==> src/rtl/dat_pkg.sv <==
// Shared types for the multi-block DAT line controller: state encoding, default widths
// and the per-state output decode.
package dat_pkg;

  localparam int unsigned DAT_BLK_CNT_W   = 8;
  localparam int unsigned DAT_TIMEOUT_W   = 16;
  localparam int unsigned DAT_TIMEOUT_MAX = 16'hFFFF;

  typedef enum logic [2:0] {
    IDLE       = 3'd0,
    CMD        = 3'd1,
    CHECK_FIFO = 3'd2,
    TRANSMIT   = 3'd3,
    ACK        = 3'd4
  } dat_state_e;

  typedef struct packed {
    logic busy;
    logic strobe;
    logic ack;
    logic wr;
    logic rd;
  } dat_out_t;

  // Direction flags span CMD through the last ACK; unused encodings decode to all-zero.
  function automatic dat_out_t dat_decode(input dat_state_e state, input logic dir_write);
    dat_out_t out;
    out = '0;
    case (state)
      CMD: begin
        out.busy   = 1'b1;
        out.strobe = 1'b1;
      end
      CHECK_FIFO: out.busy = 1'b1;
      TRANSMIT: begin
        out.busy   = 1'b1;
        out.strobe = 1'b1;
      end
      ACK: begin
        out.busy = 1'b1;
        out.ack  = 1'b1;
      end
      default: out = '0;
    endcase
    out.wr = out.busy & dir_write;
    out.rd = out.busy & ~dir_write;
    return out;
  endfunction

endpackage

==> src/rtl/dat_watchdog.sv <==
// Per-phase watchdog: counts cycles while enabled, restarts on clear, flags expiry one
// cycle before the count would reach TIMEOUT_MAX so the phase lasts exactly TIMEOUT_MAX cycles.
module dat_watchdog
  import dat_pkg::*;
#(
  parameter int unsigned TIMEOUT_W   = DAT_TIMEOUT_W,
  parameter int unsigned TIMEOUT_MAX = DAT_TIMEOUT_MAX
) (
  input  logic clock,
  input  logic reset,
  input  logic i_clear,
  input  logic i_enable,
  output logic o_expire
);

  localparam logic [TIMEOUT_W-1:0] LastCount = TIMEOUT_W'(TIMEOUT_MAX - 1);

  logic [TIMEOUT_W-1:0] r_count;

  assign o_expire = i_enable && (r_count == LastCount);

  always_ff @(posedge clock or negedge reset) begin
    if (!reset) begin
      r_count <= '0;
    end else if (i_clear) begin
      r_count <= '0;
    end else if (i_enable && !o_expire) begin
      r_count <= r_count + TIMEOUT_W'(1);
    end
  end

endmodule

==> src/rtl/dat_controller_mb.sv <==
// Multi-block DAT line controller: CMD once, then CHECK_FIFO/TRANSMIT/ACK per block.
// Optional per-phase watchdog enabled by defining DAT_CTRL_TIMEOUT_EN.
module dat_controller_mb
  import dat_pkg::*;
#(
  parameter int unsigned BLK_CNT_W   = DAT_BLK_CNT_W,
  parameter int unsigned TIMEOUT_W   = DAT_TIMEOUT_W,
  parameter int unsigned TIMEOUT_MAX = DAT_TIMEOUT_MAX
) (
  input  logic                 clock,
  input  logic                 reset,
  input  logic                 writeRead,
  input  logic                 newDat,
  input  logic [BLK_CNT_W-1:0] block_count,
  input  logic                 abort,
  input  logic                 serial_ready,
  input  logic                 complete,
  input  logic                 ack_in,
  input  logic                 fifo_okay,
  output logic                 busy,
  output logic                 write_Data,
  output logic                 read_Data,
  output logic                 transfer_complete,
  output logic [BLK_CNT_W-1:0] blocks_done,
  output logic                 error,
  output logic                 strobe_out,
  output logic                 ack_out
);

  if (BLK_CNT_W == 0 || TIMEOUT_W == 0 || TIMEOUT_MAX == 0) begin : g_bad_cfg
    $error("dat_controller_mb: widths and TIMEOUT_MAX must be non-zero");
  end

  dat_state_e           r_state, w_next_state;
  logic [BLK_CNT_W-1:0] r_count, w_count_nxt;
  logic [BLK_CNT_W-1:0] r_blocks_done, w_blocks_done_nxt, w_blocks_inc;
  logic                 r_dir, w_dir_nxt;
  logic                 w_error, w_last_ack, w_expire;
  dat_out_t             w_out;

  logic r_busy, r_write, r_read, r_tc, r_error, r_strobe, r_ack;

`ifdef DAT_CTRL_TIMEOUT_EN
  logic w_state_change, w_wd_enable;

  assign w_state_change = (w_next_state != r_state);
  assign w_wd_enable    = (r_state != IDLE);

  dat_watchdog #(
    .TIMEOUT_W  (TIMEOUT_W),
    .TIMEOUT_MAX(TIMEOUT_MAX)
  ) u_watchdog (
    .clock   (clock),
    .reset   (reset),
    .i_clear (w_state_change),
    .i_enable(w_wd_enable),
    .o_expire(w_expire)
  );
`else
  assign w_expire = 1'b0;
`endif

  assign w_blocks_inc = r_blocks_done + BLK_CNT_W'(1);

  always_comb begin
    w_next_state      = r_state;
    w_count_nxt       = r_count;
    w_dir_nxt         = r_dir;
    w_blocks_done_nxt = r_blocks_done;
    w_error           = 1'b0;
    w_last_ack        = 1'b0;

    // Abort and watchdog expiry outrank every other input; blocks_done is kept for readback.
    if (r_state != IDLE && (abort || w_expire)) begin
      w_next_state = IDLE;
      w_error      = 1'b1;
    end else begin
      case (r_state)
        IDLE: begin
          if (newDat) begin
            if (block_count != '0) begin
              w_next_state      = CMD;
              w_dir_nxt         = writeRead;
              w_count_nxt       = block_count;
              w_blocks_done_nxt = '0;
            end else begin
              w_error = 1'b1;
            end
          end
        end
        CMD:        if (serial_ready) w_next_state = CHECK_FIFO;
        CHECK_FIFO: if (fifo_okay)    w_next_state = TRANSMIT;
        TRANSMIT:   if (complete)     w_next_state = ACK;
        ACK: begin
          if (ack_in) begin
            w_blocks_done_nxt = w_blocks_inc;
            if (w_blocks_inc == r_count) begin
              w_next_state = IDLE;
              w_last_ack   = 1'b1;
            end else begin
              w_next_state = CHECK_FIFO;
            end
          end
        end
        default: w_next_state = IDLE;
      endcase
    end

    w_out = dat_decode(w_next_state, w_dir_nxt);
  end

  always_ff @(posedge clock or negedge reset) begin
    if (!reset) begin
      r_state       <= IDLE;
      r_count       <= '0;
      r_dir         <= 1'b0;
      r_blocks_done <= '0;
      r_busy        <= 1'b0;
      r_write       <= 1'b0;
      r_read        <= 1'b0;
      r_tc          <= 1'b0;
      r_error       <= 1'b0;
      r_strobe      <= 1'b0;
      r_ack         <= 1'b0;
    end else begin
      r_state       <= w_next_state;
      r_count       <= w_count_nxt;
      r_dir         <= w_dir_nxt;
      r_blocks_done <= w_blocks_done_nxt;
      r_busy        <= w_out.busy;
      r_write       <= w_out.wr;
      r_read        <= w_out.rd;
      r_tc          <= w_last_ack;
      r_error       <= w_error;
      r_strobe      <= w_out.strobe;
      r_ack         <= w_out.ack;
    end
  end

  assign busy              = r_busy;
  assign write_Data        = r_write;
  assign read_Data         = r_read;
  assign transfer_complete = r_tc;
  assign blocks_done       = r_blocks_done;
  assign error             = r_error;
  assign strobe_out        = r_strobe;
  assign ack_out           = r_ack;

endmodule

==> config.mk <==
export PLATFORM = ihp-sg13g2
export DESIGN_NAME = dat_controller_mb
export DESIGN_NICKNAME = d
export VERILOG_FILES = /design/src/rtl/dat_pkg.sv /design/src/rtl/dat_watchdog.sv /design/src/rtl/dat_controller_mb.sv
export SDC_FILE = /design/constraint.sdc
export NUM_CORES = 1
export LEC_CHECK = 0
export BUFFER_PORTS_ARGS = -buffer_cell sg13g2_buf_2
export CORE_ASPECT_RATIO = 0.75
export CORE_UTILIZATION = 35
export CTS_BUF_LIST = sg13g2_buf_4 sg13g2_buf_8
export CTS_CLUSTER_DIAMETER = 40
export DETAILED_ROUTE_END_ITERATION = 6
export SETUP_SLACK_MARGIN = 0.2
export SYNTH_ARGS = -nofsm -noshare
export SYNTH_HDL_FRONTEND = slang
export SYNTH_SLANG_ARGS = --single-unit
==> constraint.sdc <==
create_clock -name clock -period 1.7 [get_ports clock]
set_input_delay 0.085 -clock clock [delete_from_list [all_inputs] [get_ports clock]]
set_output_delay 0.085 -clock clock [all_outputs]
set_load 0.01 [all_outputs]
# After elaboration in Yosys (flattened, before gate mapping)
# Index checks and enable logic that the tools add are counted.
dict set report totals {
  elab_cells 65
  out_inout_bits 15
  ff_bits 27
}
dict set report classes {
  reduce_logical 9
  bitwise 4
  n_addsub 1
  n_eq_ne 12
  muxes 28
}
# operator count
set ops {}
lappend ops {{2-to-1 mux 8 bit} 3}
lappend ops {{2-to-1 mux 3 bit} 7}
lappend ops {{case mux 8 bit (2 select lines)} 1}
lappend ops {{2-to-1 mux 1 bit} 15}
lappend ops {{case mux 3 bit (5 select lines)} 1}
lappend ops {{equality test 3 x 2 -> 1 bit, second input constant} 4}
lappend ops {{adder 8 x 1 -> 8 bit, second input constant} 1}
lappend ops {{equality test 8 bit} 1}
lappend ops {{nonzero test 8 bit} 1}
lappend ops {{equality test 3 x 1 -> 1 bit, second input constant} 2}
lappend ops {{equality test 3 bit, second input constant} 2}
lappend ops {{inequality test 2 bit, second input constant} 3}
lappend ops {{AND reduction 5 bit} 1}
lappend ops {{AND reduction 4 bit} 1}
lappend ops {{OR reduction 4 bit} 1}
lappend ops {{zero test 3 bit} 1}
lappend ops {{nonzero test 3 bit} 1}
lappend ops {{AND 1 bit} 2}
lappend ops {{2-to-1 mux 2 bit} 1}
lappend ops {{inverter 1 bit} 2}
lappend ops {{nonzero test 2 bit} 1}
lappend ops {{OR reduction 2 bit} 1}
lappend ops {{logical AND 1 bit} 1}

# Logic depth before layout (Yosys ltp)
# Gate-level depths: netlist of the first run.
dict set report depth {
  depth_word 10
  depth_mapped 7
  mapped_depth_nobuf 6
}

# Worst setup path after synthesis of the first run
# Ideal clock, no wire load.
dict set report synth_path {
  kind {register to register}
  start {register r_blocks_done[0], in the netlist blocks_done[0]}
  end {register r_read, in the netlist read_Data}
  path_slack_ns 0.480
  setup_ns 0.130
  stages_incl_launch_ff 8
  n_path_buf 1
  arrival_time_ns 1.090
  cell_sequence {dfrbpq_1 -> buf_8 -> nand3_1 -> nor2_2 -> mux2_1 -> a21o_1 -> o21ai_1 -> a21oi_1}
}
# item line_no
set synth_lines {}
lappend synth_lines {{start, declared} dat_controller_mb.sv:36} ;# logic [BLK_CNT_W-1:0] r_blocks_done, w_blocks_done_nxt, w_blocks_inc;
lappend synth_lines {{start signal, assigned} dat_controller_mb.sv:129} ;# r_blocks_done <= w_blocks_done_nxt;
lappend synth_lines {{end signal, assigned} dat_controller_mb.sv:132} ;# r_read <= w_out.rd;
lappend synth_lines {{end, declared} dat_controller_mb.sv:41} ;# logic r_busy, r_write, r_read, r_tc, r_error, r_strobe, r_ack;

==> results.md, run 1 <==
Status:
- The run finished with clean final reports.

CTS:
- The number of hold buffers added after CTS is 0.
- In this run, post-CTS repair resized a total of 0 instances.
- The clock network latency to the later pin of the worst-skew pair is 0.19 ns.
- The buffers inserted during post-CTS setup optimization is 0.
- The maximum level of the CTS H-tree is 2.
- The tree is rooted in a sg13g2_buf_4.
- CTS saw 25 sinks.
- The clock passes through at most 2 buffers.
- TritonCTS built the clock tree.
- Counting the buffers created by CTS gives 5.
- The clock slew at the register clock pins of the worst setup and hold paths is 0.05 ns.

Route:
- The detailed-routed wire length on Metal3 is 2.28 mm.
- The average wire per standard cell is 24.9 µm.
- The routed length on Metal4 is around 73 µm.
- For this block, the via count after detailed routing is 1,162.
- The detailed router finished its first iteration with 43 violations.
- Using the TritonRoute via totals, the vias-per-cell ratio works out to 6.02.
- Routed signal wires occupy layers up through Metal4.
- For this run, design rule violations remaining after detail routing come to 0.
- The final antenna-violating net count is 0.
- The final layout contains routed wiring with a total length of around 4.8 mm.
- The first TritonRoute pass finished after 4 iterations.
- The detailed-routing wirelength on Metal2 is 2.45 mm.

Place:
- The HPWL after detailed placement is 3.86 mm.
- OpenSTA, run right after detailed placement, puts the worst setup slack at 0.233 ns.
- The weighted congestion reported at the end of routability-driven placement is 0.488.
- The count of input and output buffers is 31.

Job:
- Across the run, the number of max-cap violations was 0.

Logic synthesis:
- After synthesis, the largest family of logic cells by area is simple AND/OR/NAND/NOR gates.
- The number of different library cells used by synthesis comes to 29.
- Summing the areas of all xor and xnor instances in the mapped netlist gives 4.19% of the synthesized area.
- The area share of and/or/nand/nor cells after synthesis is 20.3%.
- Averaged over all synthesized cells, the footprint is 17.1 µm².
- The share of the synthesized area in compound gates (AO/OA/AOI/OAI) is 14.0%.
- For this run, the number of Yosys warnings is 1.
- The number of standard cells after synthesis is approximately 140.
- Synthesis inferred 25 register bits.
- The mux contribution to synthesized area is 7.47%.
- The sequential-to-total area share from yosys stat is 50.5%.
- The dominant register cell in the synthesized netlist is sg13g2_dfrbpq_1.
- The synthesized cell area is 2430 µm².
- Counting every net in the synthesized netlist gives 159.

Worst setup path:
- Traced cell by cell, the critical path runs through nand3_1 -> nor2_2 -> mux2_1 -> a21o_1 -> o21ai_1 -> a21oi_1.
- Data on the critical path is required at its endpoint by 1.77 ns.
- For the worst setup path, the data arrival time is about 1.5 ns.
- For the worst flop-to-flop path, the logic depth is 6.
- The worst register-to-register path begins at blocks_done[1].
- The endpoint kind of the worst setup timing path is a flop.
- The worst register-to-register path has a setup slack of 0.27 ns.
- The endpoint identified for the worst register-to-register timing path is read_Data.
- The critical path in this run is classified as flop to flop.
- The largest individual stage delay along the critical path comes from the cell sg13g2_dfrbpq_1.
- Along the worst path, the maximum fanout reaches 7.
- The startpoint type of the worst setup path is a flop.
- The biggest cell delay along the critical path is 0.27 ns.

Global routing:
- The via count of the first global-routing pass is about 1,200.
- The number of antenna violations at the first check in global routing is 0.
- The global router's overall resource usage is 4.81%.
- The sum of overflow across all layers after global routing is 0.
- The wire length of the first global-routing pass is about 7.4 mm.
- Entering global routing, the biggest net connects 9 pins.

Layout:
- Relative to the synthesized area, the layout overhead comes to 18.4%.
- The number of antenna repair diodes is 0.
- At the end of the flow, the number of nets in the layout was 209.
- The fraction of layout instances using a drive strength above 1 is 20.2%.

Pwr:
- Dividing total power by cell area gives a power density of 611 nW/µm².
- The static power due to leakage is approximately 240 nW.
- Across the VDD grid, the largest voltage drop is 0.00366 V.

Min path:
- In this run the worst hold path is classified as primary input to flop.
- The worst hold path endpoint is ack_out.
- Counting instances, the worst hold path has a depth of 2.
- The worst min-delay path startpoint is abort.

Floorplanning:
- The floorplan has 18 rows.
- From left edge to right edge, the die measures around 130 µm.
- Pin placement for this block handled 32 I/O pins.
- The initial standard-cell utilization of the core is 37.4%.
- The die covers 14,100 µm².
- During tapcell insertion the tool placed 0 well taps.
- Measured along the y axis, the die boundary spans 107 µm.
- The core region is 6500 µm².

Timing:
- Hold is met by 0.0632 ns.
- The worst pin sits at a relative slew slack of 89.8%.
- Setup total negative slack on the finished layout was measured at 0 ns.
- The count of final setup violators is 0.
- The final count of hold timing violations is 0.
- The fmax is ~700 MHz.
- Setup slack closes at 0.275 ns.
- The slew at the pin with the worst max-slew slack is about 0.26 ns.
- Dividing the final minimum period by the clock period gives 83.8%.
- The number of max-fanout violations in the final report was 0.
- The final-report max-slew violation count is 0.
- On the final layout, the worst clock skew is about 0.0031 ns.
- Counting I/O delays and the setup requirement, the final critical path takes between 1 and 1.5 ns.
- Setup repair after global routing left no endpoint under its margin.
-- critical path, delay by kind of cell, from the launching register on --
family          cells  cell delay (ns)
flops               1             0.27
compound gates      3             0.42
mux                 1             0.21
simple gates        2             0.40
-- layout by cell type, fill, tap and decap left out, drive strengths merged --
cell type	netlist	final
buf	3	51
dfrbpq	25	25
o21ai	20	20
inv	9	12
nand2	10	10
mux2	10	10
nor2	10	10
a21oi	8	8
nand3	5	5
nor2b	5	5
xor2	4	4
nand2b	4	4
nand3b	4	4
a22oi	4	4
nand4	3	3
and2	3	3
xnor2	3	3
a221oi	2	2
or2	2	2
nor4	2	2
and4	1	1
or3	1	1
a21o	1	1
and3	1	1
nor3	1	1
or4	1	1
-- cell type report --
| class | instances | area, µm² |
|---|---|---|
| Fill cell | 401 | 3630 |
| Sequential cell | 25 | 1220 |
| Multi-Input combinational cell | 105 | 1110 |
| Timing Repair Buffer | 46 | 397 |
| Clock buffer | 5 | 72.6 |
| Inverter | 9 | 49.0 |
| Clock inverter | 3 | 16.3 |
-- report_power, final --
group	internal, mW	switching (mW)
logic	0.226	0.197
registers	1.01	0.0783
clock network	0.114	0.128
total	1.35	0.403
-- how the worst max path moves through the flow --
stage / startpoint / end / slack (ns) / cells past startpoint
3_5_place_dp: blocks_done[3] / read_Data / 0.23 / 6
6_report: blocks_done[1] / read_Data / 0.27 / 6
2_1_floorplan: blocks_done[0] / read_Data / 0.48 / 7
3_3_place_gp: blocks_done[3] / read_Data / 0.28 / 6
4_1_cts: blocks_done[3] / read_Data / 0.21 / 6
5_1_grt: blocks_done[1] / write_Data / 0.16 / 6
-- logic make-up (layout without fill, tap and decap cells) --
logic type             after synthesis  count (layout)
multiplexers                        10              10
buffers and inverters               12              63
XOR/XNOR                             7               7
flip-flops                          25              25
AO/OA/AOI/OAI                       35              35
AND/OR/NAND/NOR                     53              53
-- through the flow --
stage / cell area (µm²) / utilization, % / power, mW / std cells
5_1_grt: 2870 / 44.2 / 1.84 / 193
3_3_place_gp: 2730 / 42.1 / 1.51 / 179
4_1_cts: 2820 / 43.4 / 1.77 / 187
6_report: 2870 / 44.2 / 1.75 / 193
3_5_place_dp: 2730 / 42.1 / 1.52 / 179
2_1_floorplan: 2430 / - / 1.39 / 142
-- registers in the layout, summed over array words and instances, names as in the netlist --
register	flops
blocks_done	8
r_count	8
r_state	2
ack_out	1
busy	1
error	1
r_dir	1
read_Data	1
transfer_complete	1
write_Data	1
-- metal layers --
| metal | vias up | track usage, % |
|---|---|---|
| Metal1 | 620 | - |
| Metal2 | 523 | 11.8 |
| Metal3 | 19 | 7.99 |
| Metal4 | 0 | 0 |
| Metal5 | - | 0 |
-- cell usage after synthesis (all sizes together), types with 2 or more instances --
library cell / instances / area (µm²)
o21ai: 20 / 181
nor4: 2 / 21.8
nand3b: 4 / 50.8
or2: 2 / 18.1
nor2b: 5 / 45.4
a221oi: 2 / 29.0
inv: 9 / 49.0
dfrbpq: 25 / 1220
nand2b: 4 / 36.3
nand3: 5 / 45.4
xor2: 4 / 58.1
a21oi: 8 / 72.6
nor2: 10 / 76.2
nand2: 10 / 72.6
and2: 3 / 27.2
xnor2: 3 / 43.5
mux2: 10 / 181
a22oi: 4 / 43.4
buf: 3 / 39.9
nand4: 3 / 32.7
Note: power is estimated with default switching activity, not from simulation.
==> inputs of run 2 (changes only) <==
==> constraint.sdc (replaced) <==
create_clock -name clock -period 1.4 [get_ports clock]
set_input_delay 0.07 -clock clock [delete_from_list [all_inputs] [get_ports clock]]
set_output_delay 0.07 -clock clock [all_outputs]
set_load 0.01 [all_outputs]
==> run 2 against run 1 <==
Sequential cell count is the same. Register-to-register slack lost 0.095 ns. Via count grew 9.2%. First-iteration DRC count grew 100%. Sequential power grew 22%. Sequential share of layout area shrank 1.7 points. Maximum frequency grew 17%. Design area grew 5.5%. Global-route usage grew 0.77 points. Clock power grew 24%.
==> results.md, run 2 (synthesis gave the netlist of run 1 again) <==
CTS:
- In this run, CTS created clock tree buffers numbering 5.
- The clock tree synthesis step divided the H-tree into 2 levels.
- The clock slew at the register clock pins of the worst setup and hold paths is 0.05 ns.
- The tree is rooted in a sg13g2_buf_4.
- The CTS sink count is 25.
- TritonCTS built the clock tree.
- The clock network latency to the later pin of the worst-skew pair is about 0.2 ns.
- The clock passes through at most 2 buffers.

Route:
- The routed length on Metal4 is 126 µm.
- Dividing the detail-routed via count by the number of cells gives 6.07.
- The count of nets left with antenna violations once routing finished came out at 0.
- The average wire per standard cell is about 25 µm.
- The first-pass detailed-route iteration total is 4.
- The detailed-route wire length is 5.23 mm.
- The count of routing violations after the opening detailed-route iteration is 88.
- For this run, design rule violations remaining after detail routing come to 0.
- The detailed-routing wirelength on Metal2 is 2.71 mm.
- The number of vias after detailed routing is 1,269.
- The detailed-routed wire length on Metal3 is 2.39 mm.

Worst setup path:
- For the worst setup path, the data required time is 1.48 ns.
- Grouping stages by cell kind, the critical path spends the most delay in compound AO/OA/AOI/OAI gates.
- The critical path start-end classification is flop to flop.
- Among the stages of the critical path, the cell type that occurs most often is sg13g2_o21ai_1.
- For this run, the slowest stage of the critical path takes 0.21 ns.
- The critical path goes through buf_1 -> nand2b_1 -> mux2_1 -> o21ai_1 -> nand3b_1 -> o21ai_1 -> a21oi_1.
- The slowest stage cell on the critical path is sg13g2_dfrbpq_2.
- The top fanout value on the critical path is 4.
- The worst-case register-to-register setup slack is roughly 0.18 ns.
- The endpoint kind of the worst setup timing path is a flop.
- Together, buffers and inverters on the worst path number 1.
- The startpoint type of the worst setup path is a flop.
- Data arrives at the worst endpoint at between 1 and 1.5 ns.

Timing:
- Headroom to the max-slew limit came out at between 80% and 90%.
- The minimum clock period after layout is 1.22 ns.
- Setup slack on the critical path of the routed design comes to 0.180 ns.
- The number of max-fanout violations in the final report is 0.
- The final count of hold timing violations is 0.
- In the finished design, the share of the clock period the worst path needs comes to 87.2%.
- Timing would allow up to 819 MHz.
- Setup violations remaining at the end of the flow were counted as 0.
- The final-report max-slew violation count was 0.
- Setup total negative slack on the finished layout was measured at 0 ns.
- Setup repair after global routing could not meet its margin everywhere.
- Between clock sinks in the finished design, the worst skew comes to 0.00229 ns.
- The slew at the pin with the worst max-slew slack is approximately 0.29 ns.

Min path:
- In this run the worst hold path is classified as primary input to flop.

Job:
- The count of maximum capacitance violations is 0.

Pwr:
- The worst IR drop on VDD is 0.00459 V.
- The power per cell area is 725 nW/µm².
- Summing internal, switching and leakage power gives 2.20 mW.
- The analysis attributes to cell leakage a power of 232 nW.

Status:
- The run finished with clean final reports.

Floorplanning:
- The overall die area is 14,100 µm².
- The total number of tap cells is 0.
- The row count is 18.
- The top-level port count is 32.
- The y dimension of the die is 107 µm.
- The total area inside the core boundary comes to around 6500 µm².
- From left edge to right edge, the die measures 131 µm.
- For this configuration, the core starts out at a cell density of a little under two fifths.

Layout:
- The number of antenna diodes in the final layout is 0.
- The total number of nets in the final design is 225.
- The area added between synthesis and finish is 24.9%.
- For this run, the number of standard cells in the final layout without fillers is ~210.
- Of the cells placed in the final design, the portion with a size suffix greater than 1 is 26.3%.
- The top cell types in the final layout, fill and taps aside, are sg13g2_buf_2 (32), sg13g2_buf_1 (29), sg13g2_o21ai_1 (20), sg13g2_dfrbpq_1 (16), sg13g2_inv_1 (12).
- The library cell used most frequently in the layout, excluding fill and tap cells, is sg13g2_buf_2.

Place:
- The estimated wirelength of the detail-placed design is about 4.1 mm.
- The count of input and output buffers is 31.
- Timing analysis after detailed placement gives a worst setup slack of between 0.05 and 0.06 ns.
- After detailed placement, the design holds a cell count of roughly 190.
- The weighted congestion reported at the end of routability-driven placement is 0.492.

Global routing:
- The number of antenna violations at the first check in global routing is 0.
- The first global-routing pass estimated ~8.5 mm of wire.
- The via count of the first global-routing pass is approximately 1,300.
- Entering global routing, the biggest net connects 9 pins.
- The sum of overflow across all layers after global routing is 0.
- The global router's overall resource usage is 5.58%.
## run 2: cell types whose count changed in the layout (fill, tap and decap cells not counted), sizes merged
cell and delta:
buf +16
## run 2: stage by stage
stage / hold slack (ns) / util [%] / instance area [µm²]
2_1_floorplan: 0.132 / - / 2430
3_3_place_gp: 0.258 / 42.8 / 2780
3_5_place_dp: 0.256 / 42.8 / 2780
4_1_cts: 0.0439 / 45.7 / 2970
5_1_grt: 0.0355 / 46.6 / 3030
6_report: 0.0528 / 46.6 / 3030
## run 2: repair_timing
item	in CTS	in global routing
pin swaps	9	8
hold buffers	0	0
setup buffers	10	6
gates resized for setup	8	6
setup endpoints to repair	10	10
## run 2: final timing paths
| check | startpoint | end | cells past startpoint |
|---|---|---|---|
| setup / recovery | blocks_done[2] | write_Data | 7 |
| hold / removal | abort | ack_out | 2 |
| setup reg to reg | blocks_done[2] | write_Data | 7 |
| hold reg to reg | r_count[0] | r_count[0] | 2 |
| max in group asynchronous | reset | blocks_done[1] | 2 |
| min in group asynchronous | reset | r_count[6] | 1 |
## run 2: where the power goes
part | switching [mW] | internal (mW) | total, mW
clock network | 0.161 | 0.139 | 0.299
logic | 0.265 | 0.303 | 0.568
registers | 0.0962 | 1.24 | 1.33
## run 2: final cells by class
cell class / count / area, µm²
clock buffers: 5 / 72.6
clock inverters: 3 / 16.3
fillers: 393 / 3470
inverters: 9 / 49.0
multi-input cells: 105 / 1140
flip-flops and latches: 25 / 1240
repair buffers: 62 / 515
## run 2: layer usage
layer | global-route usage, % | vias up | share of wire, %
Metal3 | 8.76 | 40 | 46
Metal5 | 0 | - | 0
Metal2 | 14.5 | 573 | 52
Metal4 | 0 | 0 | 2.4
Metal1 | - | 656 | -
==> inputs of run 3 (changes only) <==
--- a/config.mk
+++ b/config.mk
@@ -5,6 +5,7 @@
 export SDC_FILE = /design/constraint.sdc
 export NUM_CORES = 1
 export LEC_CHECK = 0
+export ABC_AREA = 1
 export BUFFER_PORTS_ARGS = -buffer_cell sg13g2_buf_2
 export CORE_ASPECT_RATIO = 0.75
 export CORE_UTILIZATION = 35
==> constraint.sdc (replaced) <==
create_clock -name clock -period 1.4 [get_ports clock]
set_input_delay 0.07 -clock clock [delete_from_list [all_inputs] [get_ports clock]]
set_output_delay 0.07 -clock clock [all_outputs]
set_load 0.02 [all_outputs]
==> run 3 against run 2 <==
Global-route usage fell by 0.82 points. Synthesized cell count rose by 16%. Final cell count rose by 6.2%. Worst setup slack got worse by 0.093 ns. Sequential power barely moved. Combinational power rose by 3%. Largest power group unchanged.
==> results.md, run 3 <==
Floorplanning:
- The floorplan step set the die width to 130 µm.
- The total number of tap cells is 0.
- The y dimension of the die is around 110 µm.
- In this run the core area contains 18 standard-cell rows.
- In this run the standard cell core region covers 6470 µm².
- The initial standard-cell utilization of the core is 37.0%.
- The die covers 13,900 µm².
- The top-level port count is 32.

Logic synthesis:
- The most used flip-flop cell after synthesis is sg13g2_dfrbpq_1.
- Among all cell types in the netlist, the one instantiated most often is sg13g2_nand2_1.
- The cell accounting for the most synthesized area is sg13g2_dfrbpq_1.
- Averaged over all synthesized cells, the footprint is about 15 µm².
- The synthesis warning total is 1.
- The register bit count reported by yosys is 25.
- The share of Yosys cell area claimed by the top area cell type is 51.2%.
- Synthesis instantiated 21 different standard cells from the library.
- After synthesis, the most frequently instantiated cells are sg13g2_nand2_1 (37), sg13g2_dfrbpq_1 (25), sg13g2_inv_1 (24).
- When the netlist entered floorplanning its net count stood at ~180.
- Of the synthesized area, sequential elements account for 51.2%.
- The synthesized cell area is 2390 µm².
- By area the synthesized netlist is led by sg13g2_dfrbpq_1 (51%), sg13g2_nand2_1 (11%), sg13g2_inv_1 (5.5%), sg13g2_o21ai_1 (4.9%), sg13g2_nand2_2 (4.5%).
- Synthesis handed over a netlist of ~170 instances.

Worst setup path:
- The number of cells on the worst reg-to-reg path is 13.
- The critical path goes through nand3_1 -> nor2_2 -> nand4_1 -> buf_2 -> inv_2 -> nand2_2 -> nand3_1 -> nand2_2 -> nand2_2 -> nand2_2 -> nand2_2 -> nand2_2 -> a21oi_1.
- The critical path start-end classification is flop to flop.
- The slowest stage of the critical path belongs to the cell sg13g2_dfrbpq_2.
- The reg-to-reg endpoint is write_Data.
- The startpoint type of the worst setup path is a flop.
- The cell that appears most often on the critical path is sg13g2_nand2_2.
- The worst endpoint data arrival time is ~1.4 ns.
- The biggest cell delay along the critical path is 0.22 ns.
- STA puts the critical path data required time at 1.47 ns.
- The worst register-to-register path has a setup slack of 0.09 ns.
- The endpoint kind of the worst setup timing path is a flop.
- The top fanout value on the critical path is 5.
- The worst register-to-register path begins at blocks_done[1].

Route:
- After detailed routing, the average wire length per cell comes to 20.5 µm.
- Detailed routing placed a total of about 89 µm of wire on Metal4.
- The detailed router finished its first iteration with 76 violations.
- The final antenna-violating net count is 0.
- Detailed routing placed a total of between 2 and 2.5 mm of wire on Metal3.
- The DRC violation count after routing is 0.
- The vias per cell is 5.34.
- The detailed-routing wirelength on Metal2 is 2.25 mm.
- The first-pass detailed-route iteration total is 4.
- The detailed-route wire length is 4.54 mm.
- The number of vias after detailed routing is 1,186.

Global routing:
- The number of antenna violations at the first check in global routing was 0.
- The global router's overall resource usage is under 10%.
- The via count of the first global-routing pass is 1,263.
- Entering global routing, the biggest net connects 9 pins.
- For this run the aggregate overflow at the end of global routing stands at 0.
- The first global-routing pass estimated 7.34 mm of wire.

Timing:
- The worst relative slew slack is between 90 and 100%.
- The final-report max-slew violation count is 0.
- Setup violations remaining at the end of the flow were counted as 0.
- The minimum clock period after layout is 1.31 ns.
- For this run, the top clock speed supported by timing is 761 MHz.
- Setup repair after global routing could not meet its margin everywhere.
- The final count of hold timing violations is 0.
- The number of max-fanout violations in the final report came to 0.
- The setup clock skew after layout is 0.00648 ns.
- After layout, the worst path uses 93.8% of the clock period.
- The slew at the pin with the worst max-slew slack is 0.238 ns.

Layout:
- The area added between synthesis and finish is 23.0%.
- Summing all non-filler instances in the final layout gives an area of 2940 µm².
- Leaving out fill and tap cells, the most frequent cells in the layout are sg13g2_nand2_1 (35), sg13g2_buf_2 (32), sg13g2_inv_1 (25), sg13g2_dfrbpq_1 (20), sg13g2_buf_1 (17).
- After filler insertion, the fill cell instance count of the layout stands at 428.
- Cells with a size suffix above 1 make up between 20% and 30% of the layout.
- In the final design database the tool counted 238 nets.
- The post-layout utilization of the core is 45.5%.
- Leaving out fill and tap cells, the most frequent cell in the layout is sg13g2_nand2_1.
- The final instance count without filler cells is 222.
- The number of antenna repair diodes is 0.

CTS:
- The maximum level of the CTS H-tree is 2.
- The number of clock buffers added by TritonCTS is 5.
- The worst-case clock buffer depth is 2.
- The clock reaches the later pin of the worst-skew pair after 0.19 ns.
- The clock net in this run drives a total of 25 sinks.
- Clock-pin slew was measured on the worst setup and hold paths at 0.05 ns.
- TritonCTS built the clock tree.
- In this run the clock root is driven by a sg13g2_buf_4.

Job:
- The count of maximum capacitance violations is 0.

Min path:
- The worst min-delay path startpoint is block_count[2].
- The worst hold path endpoint is r_count[2].
- The worst hold path passes through 3 cells.
- The kind of path behind the tightest hold check is primary input to flop.

Place:
- Summing all placed instances gives a cell area of 2720 µm².
- The number of placed instances with taps included is 202.
- Routability-driven placement finished with a final weighted congestion of approximately 0.52.
- Once detailed placement completed, the half-perimeter wirelength came to 3.55 mm.
- The count of input and output buffers is 31.

Pwr:
- The static power due to leakage is 226 nW.
- The power per cell area is 753 nW/µm².
- The worst IR drop on VDD is 0.0163 V.

Status:
- The run finished with clean final reports.
[run 3: changes by cell type in the layout (fill, tap and decap cells not counted), sizes merged, moves of 5 or more]
cell and delta:
inv +16, buf -13, nand2 +37, nor3 +5
o21ai -7, mux2 -7
[run 3: worst max-delay path by stage]
stage | start | to | slack (ns) | cells past startpoint
4_1_cts | blocks_done[0] | read_Data | 0.11 | 13
5_1_grt | blocks_done[1] | write_Data | -0.04 | 12
3_5_place_dp | blocks_done[0] | read_Data | 0.02 | 12
3_3_place_gp | blocks_done[0] | read_Data | 0.09 | 11
6_report | blocks_done[1] | write_Data | 0.09 | 13
2_1_floorplan | blocks_done[1] | read_Data | 0.18 | 12
[run 3: cell families after synthesis]
| group | Yosys count | share of synthesized area [%] |
|---|---|---|
| simple gates | 88 | 31.2 |
| buf+inv | 26 | 6.07 |
| flops | 25 | 51.2 |
| compound gates | 22 | 8.72 |
| mux | 3 | 2.27 |
| xor+xnor | 1 | 0.607 |
[run 3: repair_timing]
item / 4_1_cts / 5_1_grt
setup endpoints to repair: 5 / 21
setup buffers: 7 / 4
pin swaps: 4 / 4
hold buffers: 0 / 1
gates resized for setup: 4 / 6
endpoints found under the hold margin: 0 / 1
[run 3: layout make-up]
type | instances | area (µm²) | area share, %
clock inverters | 3 | 16.3 | 0.555
flip-flops and latches | 25 | 1230 | 41.9
multi-input cells | 114 | 1050 | 35.7
inverters | 25 | 142 | 4.81
clock buffers | 5 | 72.6 | 2.46
repair buffers | 50 | 430 | 14.6
[run 3: per-stage QoR]
stage / worst slack (ns) / hold slack [ns] / setup TNS, ns / total power, mW
4_1_cts: 0.106 / 0.00201 / 0 / 2.20
3_3_place_gp: 0.0928 / 0.213 / 0 / 1.90
5_1_grt: -0.0413 / 0.0371 / -0.119 / 2.35
6_report: 0.0866 / 0.0481 / 0 / 2.22
3_5_place_dp: 0.0240 / 0.211 / 0 / 1.90
2_1_floorplan: 0.184 / 0.129 / 0 / 1.71
[run 3: routing by layer]
layer | share of wire (%) | track usage, % | up-vias
Metal1 | - | - | 662
Metal2 | 50 | 11.1 | 504
Metal3 | 48 | 8.25 | 20
Metal4 | 2.0 | 0.0716 | 0
Metal5 | 0 | 0 | -
[run 3: worst max-delay path: cells and delay by family, from the launching register on]
kind                   cells  cell delay [ns]
AO/OA/AOI/OAI              1             0.07
buffers and inverters      2             0.16
flip-flops                 1             0.22
AND/OR/NAND/NOR           10             0.75
[run 3: power by group]
group	switching, mW	internal (mW)
Clock	0.154	0.138
Combinational	0.338	0.245
Sequential	0.0833	1.26
Total	0.576	1.64
